Note: the PDK is modified. The flow below ran on IHP SG13G2 with a modified .lib file, in which the cells' delays, pin capacitances and power were randomly rescaled. The results are therefore not those of the original IHP SG13G2. The other PDK files (.lef, .gds, wire RC) are unchanged.

**src/rtl/dmem_responder_pkg.sv**
```systemverilog
// Shared types and codes for the M-stage data-port responder.
// Latency: none (declarations only).
// Backpressure: n/a.
package dmem_responder_pkg;

  // Responder FSM state encoding
  typedef enum logic [1:0] {
    ST_IDLE  = 2'd0,
    ST_ISSUE = 2'd1,
    ST_WAIT  = 2'd2,
    ST_DONE  = 2'd3
  } dmem_state_e;

  // Store size codes (ST_Size)
  localparam logic [1:0] FNC_SB    = 2'b00;
  localparam logic [1:0] FNC_SH    = 2'b01;
  localparam logic [1:0] FNC_SW    = 2'b10;
  localparam logic [1:0] FNC_SNONE = 2'b11;

  // Load size codes (LD_Size, func3)
  localparam logic [2:0] FNC_LB  = 3'b000;
  localparam logic [2:0] FNC_LH  = 3'b001;
  localparam logic [2:0] FNC_LW  = 3'b010;
  localparam logic [2:0] FNC_LBU = 3'b100;
  localparam logic [2:0] FNC_LHU = 3'b101;

  // True when the access cannot be served by a single aligned lane group.
  // Undefined load codes fetch a full word, so they are treated as words.
  function automatic logic is_misaligned(input logic       we,
                                         input logic [1:0] addr_lo,
                                         input logic [1:0] st_size,
                                         input logic [2:0] ld_size);
    logic is_half;
    logic is_word;
    if (we) begin
      is_half = (st_size == FNC_SH);
      is_word = (st_size == FNC_SW);
    end else begin
      is_half = (ld_size == FNC_LH) || (ld_size == FNC_LHU);
      is_word = !((ld_size == FNC_LB) || (ld_size == FNC_LBU) || is_half);
    end
    return (is_half && addr_lo[0]) || (is_word && (addr_lo != 2'b00));
  endfunction

endpackage

```
**src/rtl/dmem_responder_align.sv**
```systemverilog
// Byte-lane steering: store mask/replication and load extract/extend.
// Latency: purely combinational.
// Backpressure: none, no state.
module dmem_lane_align
  import dmem_responder_pkg::*;
(
  input  logic [1:0]  st_addr_lo,
  input  logic [1:0]  st_size,
  input  logic [31:0] st_wdata,
  output logic [3:0]  st_wmask,
  output logic [31:0] st_wdata_rep,
  input  logic [1:0]  ld_addr_lo,
  input  logic [2:0]  ld_size,
  input  logic [31:0] ld_word,
  output logic [31:0] ld_data
);

  logic [7:0]  ld_byte;
  logic [15:0] ld_half;

  // Store path: the memory picks bytes by mask, so data is replicated to every lane
  always_comb begin
    st_wmask     = 4'b0000;
    st_wdata_rep = st_wdata;
    case (st_size)
      FNC_SB: begin
        st_wmask     = 4'b0001 << st_addr_lo;
        st_wdata_rep = {4{st_wdata[7:0]}};
      end
      FNC_SH: begin
        st_wmask     = 4'b0011 << {st_addr_lo[1], 1'b0};
        st_wdata_rep = {2{st_wdata[15:0]}};
      end
      FNC_SW: begin
        st_wmask     = 4'b1111;
      end
      default: begin
        st_wmask     = 4'b0000;
      end
    endcase
  end

  // Load path: pick the addressed byte/half, then sign- or zero-extend
  always_comb begin
    ld_byte = ld_word[7:0];
    case (ld_addr_lo)
      2'd0: ld_byte = ld_word[7:0];
      2'd1: ld_byte = ld_word[15:8];
      2'd2: ld_byte = ld_word[23:16];
      2'd3: ld_byte = ld_word[31:24];
      default: ld_byte = ld_word[7:0];
    endcase
    ld_half = ld_addr_lo[1] ? ld_word[31:16] : ld_word[15:0];
    ld_data = ld_word;
    case (ld_size)
      FNC_LB:  ld_data = {{24{ld_byte[7]}}, ld_byte};
      FNC_LBU: ld_data = {24'd0, ld_byte};
      FNC_LH:  ld_data = {{16{ld_half[15]}}, ld_half};
      FNC_LHU: ld_data = {16'd0, ld_half};
      default: ld_data = ld_word;
    endcase
  end

endmodule

```
**src/rtl/dmem_responder.sv**
```systemverilog
// M-stage data-port responder: latches one access, runs the memory handshake, returns load data.
// Latency: store 3 cycles, load 4 cycles minimum (request cycle to the stall=0 cycle).
// Backpressure: stall held while busy; mem_req_valid held with stable payload until mem_req_ready.
// Optional: DMEM_MISALIGN_TRAP_EN turns misaligned half/word accesses into a misalign pulse with no memory traffic.
module dmem_responder
  import dmem_responder_pkg::*;
#(
  parameter int AW = 32,
  parameter int DW = 32
) (
  input  logic          clk,
  input  logic          reset,
  input  logic          req_valid,
  input  logic          req_we,
  input  logic [AW-1:0] req_addr,
  input  logic [DW-1:0] req_wdata,
  input  logic [1:0]    req_st_size,
  input  logic [2:0]    req_ld_size,
  output logic          stall,
  output logic [DW-1:0] rdata,
  output logic          rdata_valid,
  output logic          mem_req_valid,
  input  logic          mem_req_ready,
  output logic          mem_we,
  output logic [AW-1:0] mem_addr,
  output logic [3:0]    mem_wmask,
  output logic [DW-1:0] mem_wdata,
  input  logic          mem_resp_valid,
  input  logic [DW-1:0] mem_resp_data,
  output logic          misalign
);

  dmem_state_e state_q, state_d;

  logic        we_q;
  logic [1:0]  addr_lo_q;
  logic [2:0]  ld_size_q;
  logic        fault_now;
  logic        fault_q;
  logic        take_req;

  logic [3:0]  st_wmask;
  logic [31:0] st_wdata_rep;
  logic [31:0] ld_data;

  // Store lanes come from the live request; load lanes from the latched address/size
  dmem_lane_align u_align (
    .st_addr_lo   (req_addr[1:0]),
    .st_size      (req_st_size),
    .st_wdata     (req_wdata),
    .st_wmask     (st_wmask),
    .st_wdata_rep (st_wdata_rep),
    .ld_addr_lo   (addr_lo_q),
    .ld_size      (ld_size_q),
    .ld_word      (mem_resp_data),
    .ld_data      (ld_data)
  );

  assign take_req = (state_q == ST_IDLE) && req_valid;

`ifdef DMEM_MISALIGN_TRAP_EN
  assign fault_now = is_misaligned(req_we, req_addr[1:0], req_st_size, req_ld_size);

  // Remember whether the access in flight was trapped
  always_ff @(posedge clk or negedge reset) begin
    if (!reset) begin
      fault_q <= 1'b0;
    end else if (take_req) begin
      fault_q <= fault_now;
    end
  end

  assign misalign = (state_q == ST_DONE) && fault_q;
`else
  assign fault_now = 1'b0;
  assign fault_q   = 1'b0;
  assign misalign  = 1'b0;
`endif

  // State register; reset asserts immediately so mem_req_valid drops mid-transaction
  always_ff @(posedge clk or negedge reset) begin
    if (!reset) begin
      state_q <= ST_IDLE;
    end else begin
      state_q <= state_d;
    end
  end

  // Next state plus combinational stall/request strobes
  always_comb begin
    state_d       = state_q;
    stall         = 1'b0;
    mem_req_valid = 1'b0;
    case (state_q)
      ST_IDLE: begin
        if (req_valid) begin
          stall   = 1'b1;
          state_d = fault_now ? ST_DONE : ST_ISSUE;
        end
      end
      ST_ISSUE: begin
        stall         = 1'b1;
        mem_req_valid = 1'b1;
        if (mem_req_ready) begin
          state_d = we_q ? ST_DONE : ST_WAIT;
        end
      end
      ST_WAIT: begin
        stall = 1'b1;
        if (mem_resp_valid) begin
          state_d = ST_DONE;
        end
      end
      ST_DONE: begin
        // Core advances this cycle; any req_valid here waits for IDLE
        state_d = ST_IDLE;
      end
      default: begin
        state_d = ST_IDLE;
      end
    endcase
  end

  assign rdata_valid = (state_q == ST_DONE) && !we_q && !fault_q;

  // Request capture in IDLE and load-data capture in WAIT
  always_ff @(posedge clk or negedge reset) begin
    if (!reset) begin
      we_q      <= 1'b0;
      addr_lo_q <= 2'b00;
      ld_size_q <= 3'b000;
      mem_we    <= 1'b0;
      mem_addr  <= '0;
      mem_wmask <= 4'b0000;
      mem_wdata <= '0;
      rdata     <= '0;
    end else begin
      if (take_req) begin
        we_q      <= req_we;
        addr_lo_q <= req_addr[1:0];
        ld_size_q <= req_ld_size;
        mem_we    <= req_we;
        mem_addr  <= {req_addr[AW-1:2], 2'b00};
        mem_wmask <= req_we ? st_wmask : 4'b0000;
        mem_wdata <= req_we ? st_wdata_rep : '0;
      end
      if ((state_q == ST_WAIT) && mem_resp_valid) begin
        rdata <= ld_data;
      end
    end
  end

endmodule

```
**config.mk**
```make
export PLATFORM = ihp-sg13g2
export DESIGN_NAME = dmem_responder
export DESIGN_NICKNAME = d
export VERILOG_FILES = /design/src/rtl/dmem_responder_pkg.sv /design/src/rtl/dmem_responder_align.sv /design/src/rtl/dmem_responder.sv
export SDC_FILE = /design/constraint.sdc
export NUM_CORES = 1
export LEC_CHECK = 0
export BUFFER_PORTS_ARGS = -buffer_cell sg13g2_buf_2
export CAP_MARGIN = 40
export CORE_ASPECT_RATIO = 0.8
export CORE_UTILIZATION = 55
export CTS_CLUSTER_SIZE = 8
export DETAILED_ROUTE_END_ITERATION = 10
export LIB_FILES = /design/modified/sg13g2_stdcell_typ_1p20V_25C.lib
export PLACE_DENSITY = 0.87
export SLEW_MARGIN = 20
export SYNTH_ARGS = -nofsm -noshare
export SYNTH_HDL_FRONTEND = slang
export SYNTH_HIERARCHICAL = 1
export SYNTH_SLANG_ARGS = --single-unit
```
**constraint.sdc**
```tcl
create_clock -name clk -period 2.7 [get_ports clk]
set_clock_uncertainty 0.05 [all_clocks]
set_input_delay 0.54 -clock clk [delete_from_list [all_inputs] [get_ports clk]]
set_output_delay 0.54 -clock clk [all_outputs]
set_load 0.05 [all_outputs]
```
**ihp-sg13g2_excerpts/config.mk**
```make
# From ihp-sg13g2/config.mk (excerpt)
# The design's config.mk overrides what is set with ?=.
export DONT_USE_CELLS += \
sg13g2_lgcp_1 \
sg13g2_sighold \
sg13g2_slgcp_1 \
sg13g2_dfrbp_2
export IO_PLACER_V ?= Metal2
export IO_PLACER_H ?= Metal3
export CORE_MARGIN ?= 17.5
export PLACE_DENSITY ?= 0.65
export MIN_ROUTING_LAYER    ?= Metal2
export MAX_ROUTING_LAYER    ?= Metal5
```
**ihp-sg13g2_excerpts/tech.lef**
```lef
# From ihp-sg13g2/lef/sg13g2_tech.lef (excerpt)
LAYER Metal1
  TYPE ROUTING ;
  DIRECTION HORIZONTAL ;
  PITCH 0.42 ;
  WIDTH 0.16 ;
END Metal1
LAYER Metal2
  TYPE ROUTING ;
  DIRECTION VERTICAL ;
  PITCH 0.48 ;
  WIDTH 0.20 ;
END Metal2
LAYER Metal3
  TYPE ROUTING ;
  DIRECTION HORIZONTAL ;
  PITCH 0.42 ;
  WIDTH 0.20 ;
END Metal3
LAYER Metal4
  TYPE ROUTING ;
  DIRECTION VERTICAL ;
  PITCH 0.48 ;
  WIDTH 0.20 ;
END Metal4
LAYER Metal5
  TYPE ROUTING ;
  DIRECTION HORIZONTAL ;
  PITCH 0.42 ;
  WIDTH 0.20 ;
END Metal5
# From ihp-sg13g2/lef/sg13g2_stdcell.lef (excerpt)
SITE CoreSite
  CLASS CORE ;
  SIZE 0.48 BY 3.78 ;
END CoreSite
```
**ihp-sg13g2_excerpts/setRC.tcl**
```tcl
# From ihp-sg13g2/setRC.tcl (excerpt)
# kohm/um and pF/um, for estimates until the routed wires are extracted.
set_layer_rc -layer Metal2 -resistance 2.53519E-03 -capacitance 1.69121E-04
set_layer_rc -layer Metal3 -resistance 1.54329E-03 -capacitance 1.82832E-04
set_layer_rc -layer Metal4 -resistance 6.31424E-04 -capacitance 1.66454E-04
set_layer_rc -layer Metal5 -resistance 6.84051E-04 -capacitance 8.57431E-05
set_wire_rc -signal -resistance 2.07259E-03 -capacitance 1.73072E-04
set_wire_rc -clock -resistance 2.48603E-03 -capacitance 1.44812E-04
```
**ihp-sg13g2_excerpts/modified/cells.lib**
```liberty
/* modified .lib: these are not the original PDK's values */
/* An excerpt, not the whole library; the values are the modified ones that the flow read. Cells:
   for some kinds of gate, the type with the most instances after synthesis (run 1). It also covers
   part of the worst setup path after layout (run 1). Some of that path's arcs have their delay
   table, with only the index points near the path's slews and loads. Where several tables fit an
   arc's edges, the slowest sets its delay; tables that set no delay on this path are left out. The
   other tables are samples, cut to their first index points. Everything else is left out. */
/* /design/modified/sg13g2_stdcell_typ_1p20V_25C.lib (modified) */
library (sg13g2_stdcell_typ_1p20V_25C) {
  delay_model : table_lookup;
  capacitive_load_unit (1,pf);
  leakage_power_unit : "1pW";
  time_unit : "1ns";
  voltage_unit : "1V";
  nom_voltage : 1.2;
  power_lut_template (POWER_7x7ds1) {
    variable_1 : input_transition_time;
    variable_2 : total_output_net_capacitance;
  }
  lu_table_template (TIMING_DELAY_7x7ds1) {
    variable_1 : input_net_transition;
    variable_2 : total_output_net_capacitance;
  }
  power_lut_template (passive_POWER_7x1ds1) {
    variable_1 : input_transition_time;
  }
  cell (sg13g2_a21oi_1) {
    area : 9.072;
    cell_leakage_power : 303.364;
    pin (Y) {
      direction : "output";
      function : "!((A1*A2)+B1)";
      max_capacitance : 0.3;
      timing () {
        related_pin : "A1";
        timing_sense : negative_unate;
        timing_type : combinational;
        cell_rise (TIMING_DELAY_7x7ds1) {
          index_1 ("0.0186, 0.0966, 0.174");
          index_2 ("0.001, 0.0234");
          values ( \
            "0.0436265, 0.166194", \
            "0.0675625, 0.196381", \
            "0.080665, 0.22176" \
          );
        }
      }
    }
    pin (A1) {
      direction : "input";
      capacitance : 0.00337559;
      rise_capacitance : 0.00334423;
      fall_capacitance : 0.00340695;
    }
    pin (A2) {
      direction : "input";
      capacitance : 0.00341543;
      rise_capacitance : 0.00346732;
      fall_capacitance : 0.00336354;
    }
    pin (B1) {
      direction : "input";
      capacitance : 0.00322368;
      rise_capacitance : 0.00330266;
      fall_capacitance : 0.00314472;
    }
  }
  cell (sg13g2_and2_1) {
    area : 9.072;
    cell_leakage_power : 359.162;
    pin (X) {
      direction : "output";
      function : "(A*B)";
      max_capacitance : 0.3;
      timing () {
        related_pin : "A";
        timing_sense : positive_unate;
        timing_type : combinational;
        cell_rise (TIMING_DELAY_7x7ds1) {
          index_1 ("0.0186, 0.0966");
          index_2 ("0.001, 0.0234, 0.039");
          values ( \
            "0.0828719, 0.168853, 0.223481", \
            "0.123109, 0.210306, 0.26484" \
          );
        }
      }
      internal_power () {
        related_pin : "B";
        rise_power (POWER_7x7ds1) {
          index_1 ("0.0186, 0.0966");
          index_2 ("0.001, 0.0234, 0.039");
          values ( \
            "0.00397314, 0.00417777, 0.00417897", \
            "0.00384779, 0.00403098, 0.00407995" \
          );
        }
      }
    }
    pin (A) {
      direction : "input";
      capacitance : 0.00185607;
      rise_capacitance : 0.00185739;
      fall_capacitance : 0.00185474;
    }
    pin (B) {
      direction : "input";
      capacitance : 0.00185137;
      rise_capacitance : 0.00189033;
      fall_capacitance : 0.0018124;
    }
  }
  cell (sg13g2_buf_1) {
    area : 7.2576;
    cell_leakage_power : 154.444;
    pin (X) {
      direction : "output";
      function : "A";
      max_capacitance : 0.3;
      timing () {
        related_pin : "A";
        timing_sense : positive_unate;
        timing_type : combinational;
        cell_rise (TIMING_DELAY_7x7ds1) {
          index_1 ("0.174, 0.3294");
          index_2 ("0.0234, 0.039, 0.0648");
          values ( \
            "0.203227, 0.255068, 0.340672", \
            "0.241218, 0.292961, 0.378178" \
          );
        }
      }
    }
    pin (A) {
      direction : "input";
      capacitance : 0.00201442;
      rise_capacitance : 0.00204053;
      fall_capacitance : 0.0019883;
    }
  }
  cell (sg13g2_dfrbpq_1) {
    area : 48.9888;
    cell_leakage_power : 883.193;
    pin (Q) {
      direction : "output";
      function : "IQ";
      max_capacitance : 0.3;
      timing () {
        related_pin : "CLK";
        timing_sense : non_unate;
        timing_type : rising_edge;
        cell_rise (TIMING_DELAY_7x7ds1) {
          index_1 ("0.0186, 0.0966, 0.174");
          index_2 ("0.0234, 0.039");
          values ( \
            "0.283592, 0.339036", \
            "0.332419, 0.388012", \
            "0.36512, 0.420699" \
          );
        }
      }
    }
    pin (CLK) {
      direction : "input";
      capacitance : 0.00279738;
      rise_capacitance : 0.00299904;
      fall_capacitance : 0.0025621;
      internal_power () {
        rise_power (passive_POWER_7x1ds1) {
          index_1 ("0.0186, 0.0966");
          values ( \
            "0.00839557, 0.00810198" \
          );
        }
      }
    }
    pin (D) {
      direction : "input";
      capacitance : 0.00143382;
      rise_capacitance : 0.00142363;
      fall_capacitance : 0.00144402;
    }
    pin (RESET_B) {
      direction : "input";
      capacitance : 0.00513753;
      rise_capacitance : 0.00514756;
      fall_capacitance : 0.00512916;
    }
    ff (IQ,IQN) {
      clear : "RESET_B'";
      clocked_on : "CLK";
      next_state : "D";
    }
  }
  cell (sg13g2_inv_1) {
    area : 5.4432;
    cell_leakage_power : 120.966;
    pin (Y) {
      direction : "output";
      function : "!(A)";
      max_capacitance : 0.3;
      timing () {
        related_pin : "A";
        timing_sense : negative_unate;
        timing_type : combinational;
        cell_rise (TIMING_DELAY_7x7ds1) {
          index_1 ("0.0186, 0.0966, 0.174");
          index_2 ("0.001, 0.0234, 0.039");
          values ( \
            "0.0197421, 0.081501, 0.123012", \
            "0.0382401, 0.122284, 0.165448", \
            "0.0474809, 0.154589, 0.202788" \
          );
        }
      }
    }
    pin (A) {
      direction : "input";
      capacitance : 0.0029248;
      rise_capacitance : 0.00297758;
      fall_capacitance : 0.00287202;
    }
  }
  cell (sg13g2_mux2_1) {
    area : 18.144;
    cell_leakage_power : 416.313;
    pin (X) {
      direction : "output";
      function : "(!S*A0)+(S*A1)";
      max_capacitance : 0.3;
      timing () {
        related_pin : "S";
        timing_sense : negative_unate;
        timing_type : combinational;
        when : "(A0 * !A1)";
        cell_fall (TIMING_DELAY_7x7ds1) {
          index_1 ("0.174, 0.3294");
          index_2 ("0.001, 0.0234");
          values ( \
            "0.291832, 0.391321", \
            "0.337911, 0.437542" \
          );
        }
      }
      internal_power () {
        related_pin : "S";
        rise_power (POWER_7x7ds1) {
          index_1 ("0.0186, 0.0966, 0.174");
          index_2 ("0.001, 0.0234");
          values ( \
            "0.00862293, 0.0089845", \
            "0.00853616, 0.00887939", \
            "0.00850652, 0.00878249" \
          );
        }
      }
    }
    pin (A0) {
      direction : "input";
      capacitance : 0.00272494;
      rise_capacitance : 0.00276655;
      fall_capacitance : 0.00268332;
    }
    pin (A1) {
      direction : "input";
      capacitance : 0.00282692;
      rise_capacitance : 0.00286836;
      fall_capacitance : 0.00278547;
    }
    pin (S) {
      direction : "input";
      capacitance : 0.0049493;
      rise_capacitance : 0.00499466;
      fall_capacitance : 0.00490395;
    }
  }
  cell (sg13g2_nand2_1) {
    area : 7.2576;
    cell_leakage_power : 203.926;
    pin (Y) {
      direction : "output";
      function : "!(A*B)";
      max_capacitance : 0.3;
      timing () {
        related_pin : "B";
        timing_sense : negative_unate;
        timing_type : combinational;
        cell_rise (TIMING_DELAY_7x7ds1) {
          index_1 ("0.0186, 0.0966");
          index_2 ("0.001, 0.0234, 0.039");
          values ( \
            "0.0346876, 0.11821, 0.174932", \
            "0.0684299, 0.17485, 0.233197" \
          );
        }
      }
    }
    pin (A) {
      direction : "input";
      capacitance : 0.00320338;
      rise_capacitance : 0.00324968;
      fall_capacitance : 0.00315708;
    }
    pin (B) {
      direction : "input";
      capacitance : 0.00330571;
      rise_capacitance : 0.00343659;
      fall_capacitance : 0.00317482;
    }
  }
  cell (sg13g2_nor2_1) {
    area : 7.2576;
    pin (Y) {
      direction : "output";
      function : "!(A+B)";
      max_capacitance : 0.3;
      timing () {
        related_pin : "B";
        timing_sense : negative_unate;
        timing_type : combinational;
        cell_fall (TIMING_DELAY_7x7ds1) {
          index_1 ("0.0966, 0.174, 0.3294");
          index_2 ("0.001, 0.0234");
          values ( \
            "0.0634989, 0.176078", \
            "0.0801791, 0.226611", \
            "0.101238, 0.302172" \
          );
        }
      }
    }
    pin (A) {
      direction : "input";
      capacitance : 0.00297987;
      rise_capacitance : 0.00295194;
      fall_capacitance : 0.0030078;
    }
    pin (B) {
      direction : "input";
      capacitance : 0.00286068;
      rise_capacitance : 0.00293291;
      fall_capacitance : 0.00278843;
    }
  }
  cell (sg13g2_nor2b_1) {
    area : 9.072;
    cell_leakage_power : 248.793;
    pin (Y) {
      direction : "output";
      function : "!(A+!B_N)";
      max_capacitance : 0.3;
    }
    pin (A) {
      direction : "input";
      capacitance : 0.00286501;
      rise_capacitance : 0.00293743;
      fall_capacitance : 0.00279259;
    }
    pin (B_N) {
      direction : "input";
      capacitance : 0.00222061;
      rise_capacitance : 0.00225021;
      fall_capacitance : 0.00219103;
    }
  }
  cell (sg13g2_o21ai_1) {
    area : 9.072;
    cell_leakage_power : 222.886;
    pin (Y) {
      direction : "output";
      function : "!((A1+A2)*B1)";
      max_capacitance : 0.3;
      timing () {
        related_pin : "A1";
        timing_sense : negative_unate;
        timing_type : combinational;
        cell_rise (TIMING_DELAY_7x7ds1) {
          index_1 ("0.0186, 0.0966, 0.174");
          index_2 ("0.001, 0.0234, 0.039");
          values ( \
            "0.0808782, 0.270589, 0.400491", \
            "0.115371, 0.309799, 0.440043", \
            "0.1378, 0.343356, 0.474077" \
          );
        }
      }
    }
    pin (A1) {
      direction : "input";
      capacitance : 0.00340527;
      rise_capacitance : 0.00349882;
      fall_capacitance : 0.00331171;
    }
    pin (A2) {
      direction : "input";
      capacitance : 0.00337401;
      rise_capacitance : 0.00356282;
      fall_capacitance : 0.0031852;
    }
    pin (B1) {
      direction : "input";
      capacitance : 0.00324173;
      rise_capacitance : 0.00333262;
      fall_capacitance : 0.00315084;
    }
  }
  cell (sg13g2_or4_1) {
    area : 14.5152;
    cell_leakage_power : 265.593;
    pin (X) {
      direction : "output";
      function : "(A+B+C+D)";
      max_capacitance : 0.3;
      timing () {
        related_pin : "A";
        timing_sense : positive_unate;
        timing_type : combinational;
        cell_rise (TIMING_DELAY_7x7ds1) {
          index_1 ("0.0186, 0.0966");
          index_2 ("0.001, 0.0234, 0.039");
          values ( \
            "0.071603, 0.145422, 0.192259", \
            "0.117268, 0.190925, 0.237777" \
          );
        }
      }
    }
    pin (A) {
      direction : "input";
      capacitance : 0.00263961;
      rise_capacitance : 0.00265304;
      fall_capacitance : 0.00262617;
    }
    pin (B) {
      direction : "input";
      capacitance : 0.00254709;
      rise_capacitance : 0.0025829;
      fall_capacitance : 0.0025113;
    }
    pin (C) {
      direction : "input";
      capacitance : 0.00251368;
      rise_capacitance : 0.00256568;
      fall_capacitance : 0.00246169;
    }
    pin (D) {
      direction : "input";
      capacitance : 0.00242994;
      rise_capacitance : 0.0025363;
      fall_capacitance : 0.00232357;
    }
  }
  cell (sg13g2_tielo) {
    area : 7.2576;
    cell_leakage_power : 100.077;
    pin (L_LO) {
      direction : "output";
      function : "0";
    }
  }
}
```
Results with the modified .lib:
## After elaboration in Yosys (flattened, before gate mapping)

Cells that the tools add are included.

| word-level totals | value |
|---|---|
| register bits | 106 |
| logic and storage cells | 49 |
| input port bits | 107 |
| output and inout port bits | 105 |

| cells by class | value |
|---|---|
| shift-type cells | 2 |
| equality and inequality tests | 14 |
| reductions and logical operators | 10 |
| mux-type cells | 15 |

Operators by type and width:

| cell | number |
|---|---|
| one-hot mux 32 bit (4 select lines) | 1 |
| one-hot mux 32 bit (2 select lines) | 1 |
| two-way mux 32 bit | 1 |
| one-hot mux 8 bit (4 select lines) | 1 |
| two-way mux 16 bit | 1 |
| one-hot mux 4 bit (3 select lines) | 1 |
| equality test 2 bit, second input constant | 5 |
| one-hot mux 2 bit (4 select lines) | 1 |
| equality test 2 x 1 -> 1 bit, second input constant | 3 |
| equality test 3 bit, second input constant | 2 |
| logical NOT 2 bit | 3 |
| two-way mux 2 bit | 3 |
| != test 2 bit, second input constant | 3 |
| two-way mux 4 bit | 1 |
| << shifter 1 x 2 -> 4 bit, first input constant | 1 |
| << shifter 2 x 2 -> 4 bit, first input constant | 1 |
| equality test 3 x 1 -> 1 bit, second input constant | 1 |
| logical AND 1 bit | 3 |
| logical NOT 3 bit | 1 |
| two-way mux 1 bit | 3 |
| AND reduction 3 bit | 1 |
| one-hot mux 1 bit (2 select lines) | 1 |
| OR reduction 2 bit | 1 |
| logical NOT 1 bit | 1 |

## Logic depth before layout (Yosys ltp)

Gate-level depths: netlist (run 1).

| logic depth | value |
|---|---|
| depth in word-level cells | 3 |
| mapped depth | 7 |
| depth with buffers taken out | 6 |

## Hierarchy

The synthesis (run 1) kept the hierarchy.

Modules (own cells, without submodules):

| module | seq. area each (µm²) | area an instance (µm²) | cells each | instances |
|---|---|---|---|---|
| dmem_responder | 5192.8 | 7889.0 | 279 | 1 |
| dmem_lane_align | 0.0 | 2037.0 | 209 | 1 |

## Worst setup path before layout (run 1)

OpenSTA, ideal clock, no wires.

| timing | value |
|---|---|
| path type | input-to-reg |
| start point | input port req_st_size[0] |
| end point | register mem_wdata[10] |
| arrival time | 1.464 ns |
| stages | 5 |
| library setup time | 0.168 ns |
| required time | 2.482 ns |
| buffers on the path | 1 |
| path slack | 1.018 ns |
| path through | buf_1 > nor2_2 > mux2_1 > and2_1 > mux2_1 |

| between the ends | value |
|---|---|
| longest elaborated chain between the ends | 3 |
| elaborated cells on any way between the ends | 4 |
| those cells by class | eq/ne: 1; mux: 2; reduce/logical: 1 |

Ends and longest elaborated chain:

| item | line | RTL |
|---|---|---|
| start, declared | dmem_responder.sv:17 | `input logic [1:0] req_st_size,` |
| equality test 2 x 1 -> 1 bit or logical NOT 2 bit (tied branches) | dmem_responder_align.sv:25 | `case (st_size)` |
| one-hot mux 32 bit (2 select lines) (*) | dmem_responder_align.sv:25 |  |
| named net st_wdata_rep[10] | dmem_responder.sv:43 | `logic [31:0] st_wdata_rep;` |
| two-way mux 32 bit (*) | dmem_responder.sv:145 | `mem_wdata <= req_we ? st_wdata_rep : '0;` |
| end signal, assigned | dmem_responder.sv:145 |  |
| end, declared | dmem_responder.sv:27 | `output logic [DW-1:0] mem_wdata,` |

The timed path passes the listed nets; every way through them passes the cells marked *.
A chain may end at the register's enable or synchronous reset.

## Final worst setup path (run 1)

| timing | value |
|---|---|
| start point | register state_q[0] |
| end point | register mem_wdata[9] |

| between the ends | value |
|---|---|
| longest elaborated chain between the ends | 2 |

Ends and longest elaborated chain:

| item | line | RTL |
|---|---|---|
| start, declared | dmem_responder.sv:33 | `dmem_state_e state_q, state_d;` |
| start signal, assigned | dmem_responder.sv:85 | `state_q <= state_d;` |
| logical NOT 2 bit | dmem_responder.sv:59 | `assign take_req = (state_q == ST_IDLE) && req_valid;` |
| logical AND 1 bit | dmem_responder.sv:59 |  |

No other way between the ends.

## The excerpt's cells in the synthesized netlist (run 1)

Cells by type:

| library cell | number | area of all instances (µm²) |
|---|---|---|
| mux2_1 | 118 | 2141.0 |
| dfrbpq_1 | 106 | 5192.8 |
| and2_1 | 38 | 344.7 |
| o21ai_1 | 36 | 326.6 |
| inv_1 | 28 | 152.4 |
| nand2_1 | 26 | 188.7 |
| buf_1 | 25 | 181.4 |
| a21oi_1 | 18 | 163.3 |
| nor2b_1 | 18 | 163.3 |
| nor2_1 | 7 | 50.8 |
| or4_1 | 1 | 14.5 |
| tielo | 1 | 7.3 |
| other types (15) | 66 | 999.1 |
| all cells | 488 | 9926.0 |

## Cell delays on the worst setup path of the routed design (run 1)

Loads are pin plus wire capacitance. Wire resistance can move a delay away from a plain table lookup.

| start of the path | value |
|---|---|
| path type | reg-to-reg |
| launch clock arrival | 0.3319 ns |

Arc by arc:

| library cell | timing arc | edge in and out | wire delay to the input (ns) | slew at the input (ns) | fanout | output load (pF) | cell delay (ns) | arrival at the output (ns) |
|---|---|---|---|---|---|---|---|---|
| dfrbpq_1 | CLK to Q | rise to rise | 0.0000 | 0.0354 | 8 | 0.0348 | 0.3341 | 0.6660 |
| nor2_1 | B to Y | rise to fall | 0.0004 | 0.1873 | 1 | 0.0068 | 0.1214 | 0.7878 |
| nand2_1 | B to Y | fall to rise | 0.0001 | 0.0835 | 7 | 0.0390 | 0.2228 | 1.0107 |
| buf_1 | A to X | rise to rise | 0.0008 | 0.2218 | 8 | 0.0506 | 0.3047 | 1.3163 |
| buf_1 | A to X | rise to rise | 0.0006 | 0.2512 | 8 | 0.0543 | 0.3237 | 1.6406 |
| mux2_1 | S to X | rise to fall | 0.0010 | 0.2689 | 1 | 0.0054 | 0.3394 | 1.9810 |

| end of the path | value |
|---|---|
| arrival time | 1.9810 ns |
| required time | 2.8264 ns |
| path slack | 0.8454 ns |

Results with the modified .lib:
==> flow_summary.yaml, run 1 <==
global_routing:
  overflow: 0
  grt_max_degree: 17
  grt_pass1_vias: 4638
  grt_pass1_wl_mm: 32.86
  grt_antenna_before_repair: 0
  grtUsageTotal: 0.1007
logic_synthesis:
  synth_xor_area_frac: 0
  yosysMostFrequentCell: "mux2_1"
  syn_inst: 488
  yosys-top-cells-count: "mux2_1, dfrbpq_1, and2_1"
  ys_seq_area_frac: 0.5232
  synth_warnings: 4
  synthFlopType: "dfrbpq_1"
  synth_top_area_cell: "dfrbpq_1"
  synth_comb_area_leader: "multiplexers"
  synth_compound_area_frac: 0.07836
  synth_area_mm2: 0.009927
  synth_top_area_share: 0.5232
  synthMuxAreaShare: 0.2237
  yosysUniqueCellTypes: 27
  synth_area_leaders: "dfrbpq_1, mux2_1, and2_1"
  yosys.area_share.simple: 0.09761
  avgSynthCellArea_um2: 20.34
  ys_seq_elements: 106
clocking:
  ctsRootBufferMaster: "buf_8"
  clk_pin_slew_ns: 0.04
  clkLatencyLatePin_ns: 0.34
  cts_setup_buffers: 0
  cts_tree: "built"
  cts.sink_count: 106
  cts_buffer_depth: 2
  hold_buffers: 0
  cts_buffers: 17
  post_cts_resized: 0
  h-tree-depth: 4
finish:
  nNetsFinal: 837
  area_growth_syn_to_layout_pct: 25.41
  diodes: 0
  drive_above_1_share: 0.3270
  layout.cells.non_filler: 734
timing:
  fmax_mhz: 539.2
  period_share: 0.6869
  tightest_slew_ns: 0.5081
  maxSlewHeadroom: 0.7974
  fin_setup_tns_ns: 0
  drv_slew: 0
  rsz0062_at_grt: "no"
  hold_viol: 0
  drv_fanout: 1
  setup_viol: 0
  period_needed_ns: 1.855
floorplanning:
  dieWidth_um: 185.2
  start_util: 0.5657
  die_h_um: 155.2
  fp.dieArea_mm2: 0.02874
  rows: 31
  ios: 212
  core_mm2: 0.01755
  n_tap_cell: 0
worst_setup_path:
  cp_slowest_cell: "mux2_1"
  end_kind: "flip-flop"
  r2r_start: "state_q[0]"
  worst_path_dominant_cell_family: "buffers and inverters"
  worstPathCellList: "nor2_1, nand2_1, buf_1, buf_1, mux2_1"
  worst-path-buf-inv: 2
  critPathKind: "reg2reg"
  crit_top_cell: "buf_1"
  path_max_fanout: 8
  required_ns: 2.83
  cp_data_arrival_time_ns: 1.98
  r2r_cells: 5
  r2r_setup_slack_ns: 0.85
  rr_endpoint: "mem_wdata[9]"
  max_stage_delay_ns: 0.34
  cp-start-kind: "flip-flop"
routing:
  drc_errors: 0
  first_iter_violations: 282
  wl_mm: 21.91
  vias: 4378
  ant_nets: 0
  drt-vias-per-instance: 5.965
  wl_per_cell_um: 29.86
  drt_first_pass_iters: 5
min_path:
  hold_end: "state_q[1]"
  min_path_type: "in2reg"
  min_path_cells: 2
  min_from: "mem_req_ready"
power_and_ir_drop:
  p_leak_uw: 0.7275
  ir_worst_vdd_uv: 8547
  power.density_mw_per_mm2: 538.4
place:
  routabilityCongestion: 0.5855
  place_inst: 711
  io_buffer_count: 208
  hpwlAfterDp_mm: 18.06
run_status:
  outcome: "complete, but fails checks"
  failed_checks: "fanout limit"
run:
  maxCapViolCount: 0
## final cells by class
cell class                      instances  area, µm²
Multi-Input combinational cell        308       3968
Clock inverter                          6      32.66
Inverter                               28      152.4
Timing Repair Buffer                  266       2332
Tie cell                                3      21.77
Clock buffer                           17      749.3
Fill cell                             755       5100
Sequential cell                       106       5193
## worst reg2reg max path, stage delays in order, from the launching register on
cell      delay (ns)
dfrbpq_1        0.33
nor2_1          0.12
nand2_1         0.22
buf_1           0.31
buf_1           0.32
mux2_1          0.34
## metrics by stage
stage          instance area (µm²)  total power, µW  worst slack, ns    util  hold slack (ns)
2_1_floorplan                 9941             4853            1.018       -           0.3664
3_3_place_gp                 11670             5496           0.7370  0.6648           0.3775
3_5_place_dp                 11670             5575           0.6507  0.6648           0.3792
4_1_cts                      12450             6735           0.8355  0.7094           0.3516
5_1_grt                      12450             6999           0.7216  0.7094           0.3441
6_report                     12450             6703           0.8454  0.7094           0.3699
## sequential cells by signal, summed over array words and instances, names as in the netlist
signal     count
state_q        2
ld_size_q      3
mem_wdata     32
addr_lo_q      2
mem_wmask      4
rdata         32
mem_addr      30
we_q           1
## kinds of logic (layout without fill, tap and decap cells)
family,after synthesis,after routing
buffers and inverters,73,317
AND/OR/NAND/NOR,107,107
other,1,3
AO/OA/AOI/OAI,79,79
flip-flops,106,106
multiplexers,122,122
## placed cells by master (no fill, tap or decap), types with 2 or more instances in the layout
cell type    n
nor2b_2      2
a21o_1       9
nor2_1       7
mux2_1     118
buf_2      212
and2_1      38
nor3_1       2
a22oi_1     16
nand2_1     26
nand3b_1     8
a21oi_1     18
tielo        3
inv_1       34
buf_1       53
buf_8        2
mux2_2       4
nor2b_1     18
o21ai_1     36
dfrbpq_1   106
buf_16      16
## layer usage
layer	wire, µm	track usage	vias to the layer above
Metal1	-	-	2221
Metal2	10900	0.2389	2022
Metal3	10330	0.1688	133
Metal4	677	0.001876	2
Metal5	6	0	-
## where the power goes
group          switching (µW)  internal [µW]
Sequential                287           2380
Combinational            1930            954
Clock                     435            708
## worst max path at each step
stage              startpoint       endpoint  cells after the start
4_1_cts            state_q[0]  mem_wdata[12]                      5
6_report           state_q[0]   mem_wdata[9]                      5
3_3_place_gp   req_st_size[1]  mem_wdata[28]                      8
2_1_floorplan  req_st_size[0]  mem_wdata[10]                      5
3_5_place_dp   req_st_size[1]  mem_wdata[27]                      8
5_1_grt            state_q[0]  mem_wdata[12]                      5
No activity file was read; power rests on OpenSTA's default activity.
==> inputs of run 2 (changes only) <==
--- a/config.mk
+++ b/config.mk
@@ -5,14 +5,15 @@
 export SDC_FILE = /design/constraint.sdc
 export NUM_CORES = 1
 export LEC_CHECK = 0
+export ABC_AREA = 1
 export BUFFER_PORTS_ARGS = -buffer_cell sg13g2_buf_2
 export CAP_MARGIN = 40
 export CORE_ASPECT_RATIO = 0.8
-export CORE_UTILIZATION = 55
+export CORE_UTILIZATION = 48
 export CTS_CLUSTER_SIZE = 8
 export DETAILED_ROUTE_END_ITERATION = 10
 export LIB_FILES = /design/modified/sg13g2_stdcell_typ_1p20V_25C.lib
-export PLACE_DENSITY = 0.87
+export PLACE_DENSITY = 0.79
 export SLEW_MARGIN = 20
 export SYNTH_ARGS = -nofsm -noshare
 export SYNTH_HDL_FRONTEND = slang
==> constraint.sdc (replaced) <==
create_clock -name clk -period 1.7 [get_ports clk]
set_clock_uncertainty 0.05 [all_clocks]
set_input_delay 0.34 -clock clk [delete_from_list [all_inputs] [get_ports clk]]
set_output_delay 0.34 -clock clk [all_outputs]
set_load 0.05 [all_outputs]
Results with the modified .lib:
==> flow_summary.yaml, run 2 <==
logic_synthesis:
  synth_top_area_cell: "dfrbpq_1"
  synth_area_leaders: "dfrbpq_1, a21oi_1, inv_1"
  synth_top_area_share: 0.4686
  yosys-top-cells-count: "inv_1, a21oi_1, nand2_1"
  yosysUniqueCellTypes: 26
  synth_area_mm2: 0.01108
  yosysMostFrequentCell: "inv_1"
  ys_seq_elements: 106
  avgSynthCellArea_um2: 13.99
  synth_warnings: 4
  ys_seq_area_frac: 0.4686
  synthFlopType: "dfrbpq_1"
  syn_inst: 792
timing:
  period_share: 0.9544
  fmax_mhz: 616.4
  drv_fanout: 1
  hold_viol: 0
  maxSlewHeadroom: 0.8715
  drv_slew: 0
  tightest_slew_ns: 0.3222
  hold_slack_ns: 0.1330
  fin_setup_tns_ns: 0
  setup_viol: 0
  period_needed_ns: 1.622
  rsz0062_at_grt: "no"
finish:
  reg_top3: "mem_wdata (32), rdata (32), mem_addr (30)"
  area_growth_syn_to_layout_pct: 24.84
  nNetsFinal: 1171
  drive_above_1_share: 0.3230
  layout_commonest_cell: "buf_2"
  diodes: 0
  most-common-layout-cells: "buf_2, inv_1, a21oi_1"
power_and_ir_drop:
  p_seq_frac: 0.391
  internal_power_uw: 5947
  clkPwrFrac: 0.168
  ir_worst_vdd_uv: 12110
  combPwrFrac: 0.441
  p_leak_uw: 1.107
  switchingPower_uw: 4796
  swShare: 0.4464
  power.density_mw_per_mm2: 776.6
clocking:
  hold_buffers: 0
  cts.sink_count: 106
  clkLatencyLatePin_ns: 0.34
  cts_buffer_depth: 2
  cts_tree: "built"
  cts_buffers: 17
  ctsRootBufferMaster: "buf_8"
  h-tree-depth: 4
  clk_pin_slew_ns: 0.04
routing:
  drt_first_pass_iters: 4
  wl_per_cell_um: 23.75
  vias: 5780
  ant_nets: 0
  wl_mm: 25.36
  first_iter_violations: 309
  drt-vias-per-instance: 5.412
  drc_errors: 0
place:
  hpwlAfterDp_mm: 21.32
  io_buffer_count: 208
  routabilityCongestion: 0.5728
worst_setup_path:
  path_max_fanout: 5
  cp_data_arrival_time_ns: 1.23
  end_kind: "output port"
  cp-start-kind: "flip-flop"
  critPathKind: "reg2out"
  required_ns: 1.31
global_routing:
  grt_pass1_wl_mm: 38.91
  grt_pass1_vias: 6030
  grtUsageTotal: 0.09651
  overflow: 0
  grt_antenna_before_repair: 0
  grt_max_degree: 17
floorplanning:
  rows: 35
  fp.dieArea_mm2: 0.03502
  start_util: 0.4944
  core_mm2: 0.02242
  ios: 212
  dieWidth_um: 204.9
  die_h_um: 170.9
  n_tap_cell: 0
run:
  maxCapViolCount: 0
min_path:
  min_path_type: "in2reg"
run_status:
  outcome: "complete, but fails checks"
  failed_checks: "fanout limit"
## run 2: path summary, 6_finish.rpt
check	startpoint	endpoint	slack, ns	depth (start not counted)
worst max-delay path	state_q[0]	rdata_valid	0.08	3
max in group asynchronous	reset	mem_wdata[27]	0.78	3
worst min-delay path	req_addr[11]	mem_addr[11]	0.13	3
min in group asynchronous	reset	rdata[0]	0.25	1
worst max register to register	ld_size_q[1]	rdata[12]	0.15	8
worst min register to register	mem_addr[4]	mem_addr[4]	0.29	2
## run 2: per-stage QoR
stage                       util  instances  instance area, µm²  power, µW  setup WS, ns
after CTS                 0.6172       1068               13830      10820       0.06207
after global routing      0.6172       1068               13830      11360       0.01629
after floorplan                -        794               11100       7657        0.2267
after global placement    0.5817       1044               13040       8885        0.1636
final                     0.6172       1068               13830      10740       0.07760
after detailed placement  0.5817       1044               13040       8977        0.1184
## run 2: cell type report
| class | instances | area (µm²) |
|---|---|---|
| clock buffer | 17 | 749.3 |
| clock inverter | 6 | 32.66 |
| fill | 1213 | 8582 |
| inverter | 189 | 1060 |
| multi-input combinational | 444 | 4130 |
| sequential | 106 | 5195 |
| tie | 3 | 21.77 |
| timing repair buffer | 303 | 2647 |
## run 2: critical path, stage by stage, from the launching register on
cell and delay, ns:
dfrbpq_1 0.32, nand2_2 0.15, nor2_1 0.19, buf_2 0.24
## run 2: cells by family (layout without fill, tap and decap cells)
family | count (synthesis) | in the layout | share of synthesized area
other | 1 | 3 | 0.0006549
buffers and inverters | 241 | 515 | 0.1585
and+or+nand+nor | 225 | 225 | 0.1821
DFF | 106 | 106 | 0.4686
AOI/OAI and AO/OA | 211 | 211 | 0.1771
muxes | 8 | 8 | 0.01310
## run 2: repair_timing
item                       4_1_cts  5_1_grt
setup buffers                    1        0
gates resized for setup          2        0
setup endpoints to repair        2        0
## run 2: per-layer routing
layer,vias up,share of wire,track usage,wire [µm]
Metal1,3046,-,-,-
Metal2,2583,0.50,0.2375,12750
Metal3,149,0.46,0.1576,11700
Metal4,2,0.036,0,902
Metal5,-,0.00020,0,5
## run 2: power groups by stage
| stage | sequential [µW] | clock [µW] | combinational, µW |
|---|---|---|---|
| after floorplan | 5800 | 0 | 1860 |
| after global placement | 4210 | 0 | 4670 |
| after detailed placement | 4230 | 0 | 4750 |
| after CTS | 4220 | 1840 | 4770 |
| after global routing | 4290 | 1920 | 5150 |
| final | 4200 | 1800 | 4740 |
==> inputs of run 3 (changes only) <==
--- a/config.mk
+++ b/config.mk
@@ -6,7 +6,7 @@
 export NUM_CORES = 1
 export LEC_CHECK = 0
 export ABC_AREA = 1
-export BUFFER_PORTS_ARGS = -buffer_cell sg13g2_buf_2
+export BUFFER_PORTS_ARGS = -buffer_cell sg13g2_buf_4
 export CAP_MARGIN = 40
 export CORE_ASPECT_RATIO = 0.8
 export CORE_UTILIZATION = 48
Results with the modified .lib:
==> flow_summary.yaml, run 3 (same netlist as run 2, synthesis figures left out) <==
run_status:
  outcome: "complete, but fails checks"
  failed_checks: "fanout limit"
timing:
  period_share: 0.9544
  maxSlewHeadroom: 0.8655
  period_needed_ns: 1.622
  drv_slew: 0
  drv_fanout: 1
  hold_viol: 0
  fin_setup_tns_ns: 0
  rsz0062_at_grt: "no"
  tightest_slew_ns: 0.3371
  setup_viol: 0
  fmax_mhz: 616.4
  fin_ws_ns: 0.07756
worst_setup_path:
  cp-start-kind: "flip-flop"
  r2r_setup_slack_ns: 0.14
  cp_slowest_cell: "dfrbpq_1"
  worst-path-buf-inv: 1
  worstPathCellList: "nand2_2, nor2_1, buf_4"
  end_kind: "output port"
  cp_data_arrival_time_ns: 1.23
  path_max_fanout: 5
  critPathKind: "reg2out"
  worst_path_dominant_cell_family: "flip-flops"
  max_stage_delay_ns: 0.33
  required_ns: 1.31
power_and_ir_drop:
  ir_worst_vdd_uv: 17170
  total_power_uw: 11300
  p_leak_uw: 1.015
  power.density_mw_per_mm2: 752.2
routing:
  wl_per_cell_um: 24.56
  drc_errors: 0
  wl_mm: 26.11
  first_iter_violations: 259
  vias: 5742
  drt_first_pass_iters: 4
  drt-vias-per-instance: 5.402
  ant_nets: 0
floorplanning:
  dieWidth_um: 204.9
  ios: 212
  fp.dieArea_mm2: 0.03502
  rows: 35
  n_tap_cell: 0
  start_util: 0.4944
  core_mm2: 0.02242
  die_h_um: 170.9
min_path:
  min_path_type: "in2reg"
global_routing:
  grt_antenna_before_repair: 0
  grt_pass1_vias: 6074
  grt_pass1_wl_mm: 40.27
  grtUsageTotal: 0.1011
  grt_max_degree: 17
  overflow: 0
finish:
  fillers: 1146
  layout_commonest_cell: "buf_4"
  diodes: 0
  most-common-layout-cells: "buf_4, inv_1, a21oi_1"
  area_growth_syn_to_layout_pct: 35.59
  nNetsFinal: 1166
  drive_above_1_share: 0.3283
  reg_top3: "mem_wdata (32), rdata (32), mem_addr (30)"
clocking:
  h-tree-depth: 4
  cts.sink_count: 106
  cts_buffer_depth: 2
  cts_buffers: 17
  clkLatencyLatePin_ns: 0.34
  clk_pin_slew_ns: 0.04
  ctsRootBufferMaster: "buf_8"
  hold_buffers: 0
  cts_tree: "built"
place:
  routabilityCongestion: 0.5735
  pre_cts_ws_ns: 0.1092
  hpwlAfterDp_mm: 21.62
  io_buffer_count: 208
run:
  maxCapViolCount: 0
run 3: cell count changes in the layout (fill, tap and decap cells not counted), sizes merged:
| cell | previous run | this run |
|---|---|---|
| buf | 320 | 315 |
run 3: cell type report:
class,count,area [µm²],area share
flip-flops and latches,106,5195,0.3457
multi-input cells,444,4133,0.2751
repair buffers,298,3836,0.2553
inverters,189,1060,0.07051
clock buffers,17,749.3,0.04987
clock inverters,6,32.66,0.002173
tie cells,3,21.77,0.001449
run 3: worst paths after layout:
| check | startpoint | endpoint | cells after the start |
|---|---|---|---|
| setup / recovery | state_q[0] | rdata_valid | 3 |
| hold / removal | req_addr[4] | mem_addr[4] | 3 |
| setup reg to reg | addr_lo_q[1] | rdata[19] | 9 |
| hold reg to reg | mem_addr[4] | mem_addr[4] | 2 |
| max in group asynchronous | reset | mem_addr[9] | 3 |
| min in group asynchronous | reset | mem_wdata[0] | 2 |
run 3: report_power, final:
group          switching, µW  internal [µW]
clock network            687           1130
registers                508           3740
logic                   3710           1530
run 3: per-layer routing:
layer / routed length (µm) / track usage
Metal5: 0 / 0
Metal4: 714 / 0
Metal3: 11840 / 0.1630
Metal2: 13560 / 0.2517
run 3: metrics by stage:
| stage | area (µm²) | utilization | hold slack [ns] | instances |
|---|---|---|---|---|
| after floorplan | 11100 | - | 0.2800 | 794 |
| after global placement | 14230 | 0.6350 | 0.2801 | 1040 |
| after detailed placement | 14230 | 0.6350 | 0.2823 | 1040 |
| after CTS | 15020 | 0.6699 | 0.1093 | 1063 |
| after global routing | 15030 | 0.6703 | 0.09819 | 1063 |
| final | 15030 | 0.6703 | 0.1283 | 1063 |
run 3: worst register-to-register path, stage delays in order, from the launching register on:
cell	delay, ns
dfrbpq_1	0.30
inv_1	0.09
nor2_2	0.15
nand3_1	0.19
a21oi_1	0.12
a21oi_2	0.09
buf_2	0.18
nand2_1	0.09
nand2_2	0.09
nand2_2	0.05
run 3: repair_timing:
action                                 CTS  global route
endpoints found under the hold margin    0             0
setup endpoints to repair                2            10
setup buffers                            0             0
resized for setup                        1             3
gates cloned                             0             0
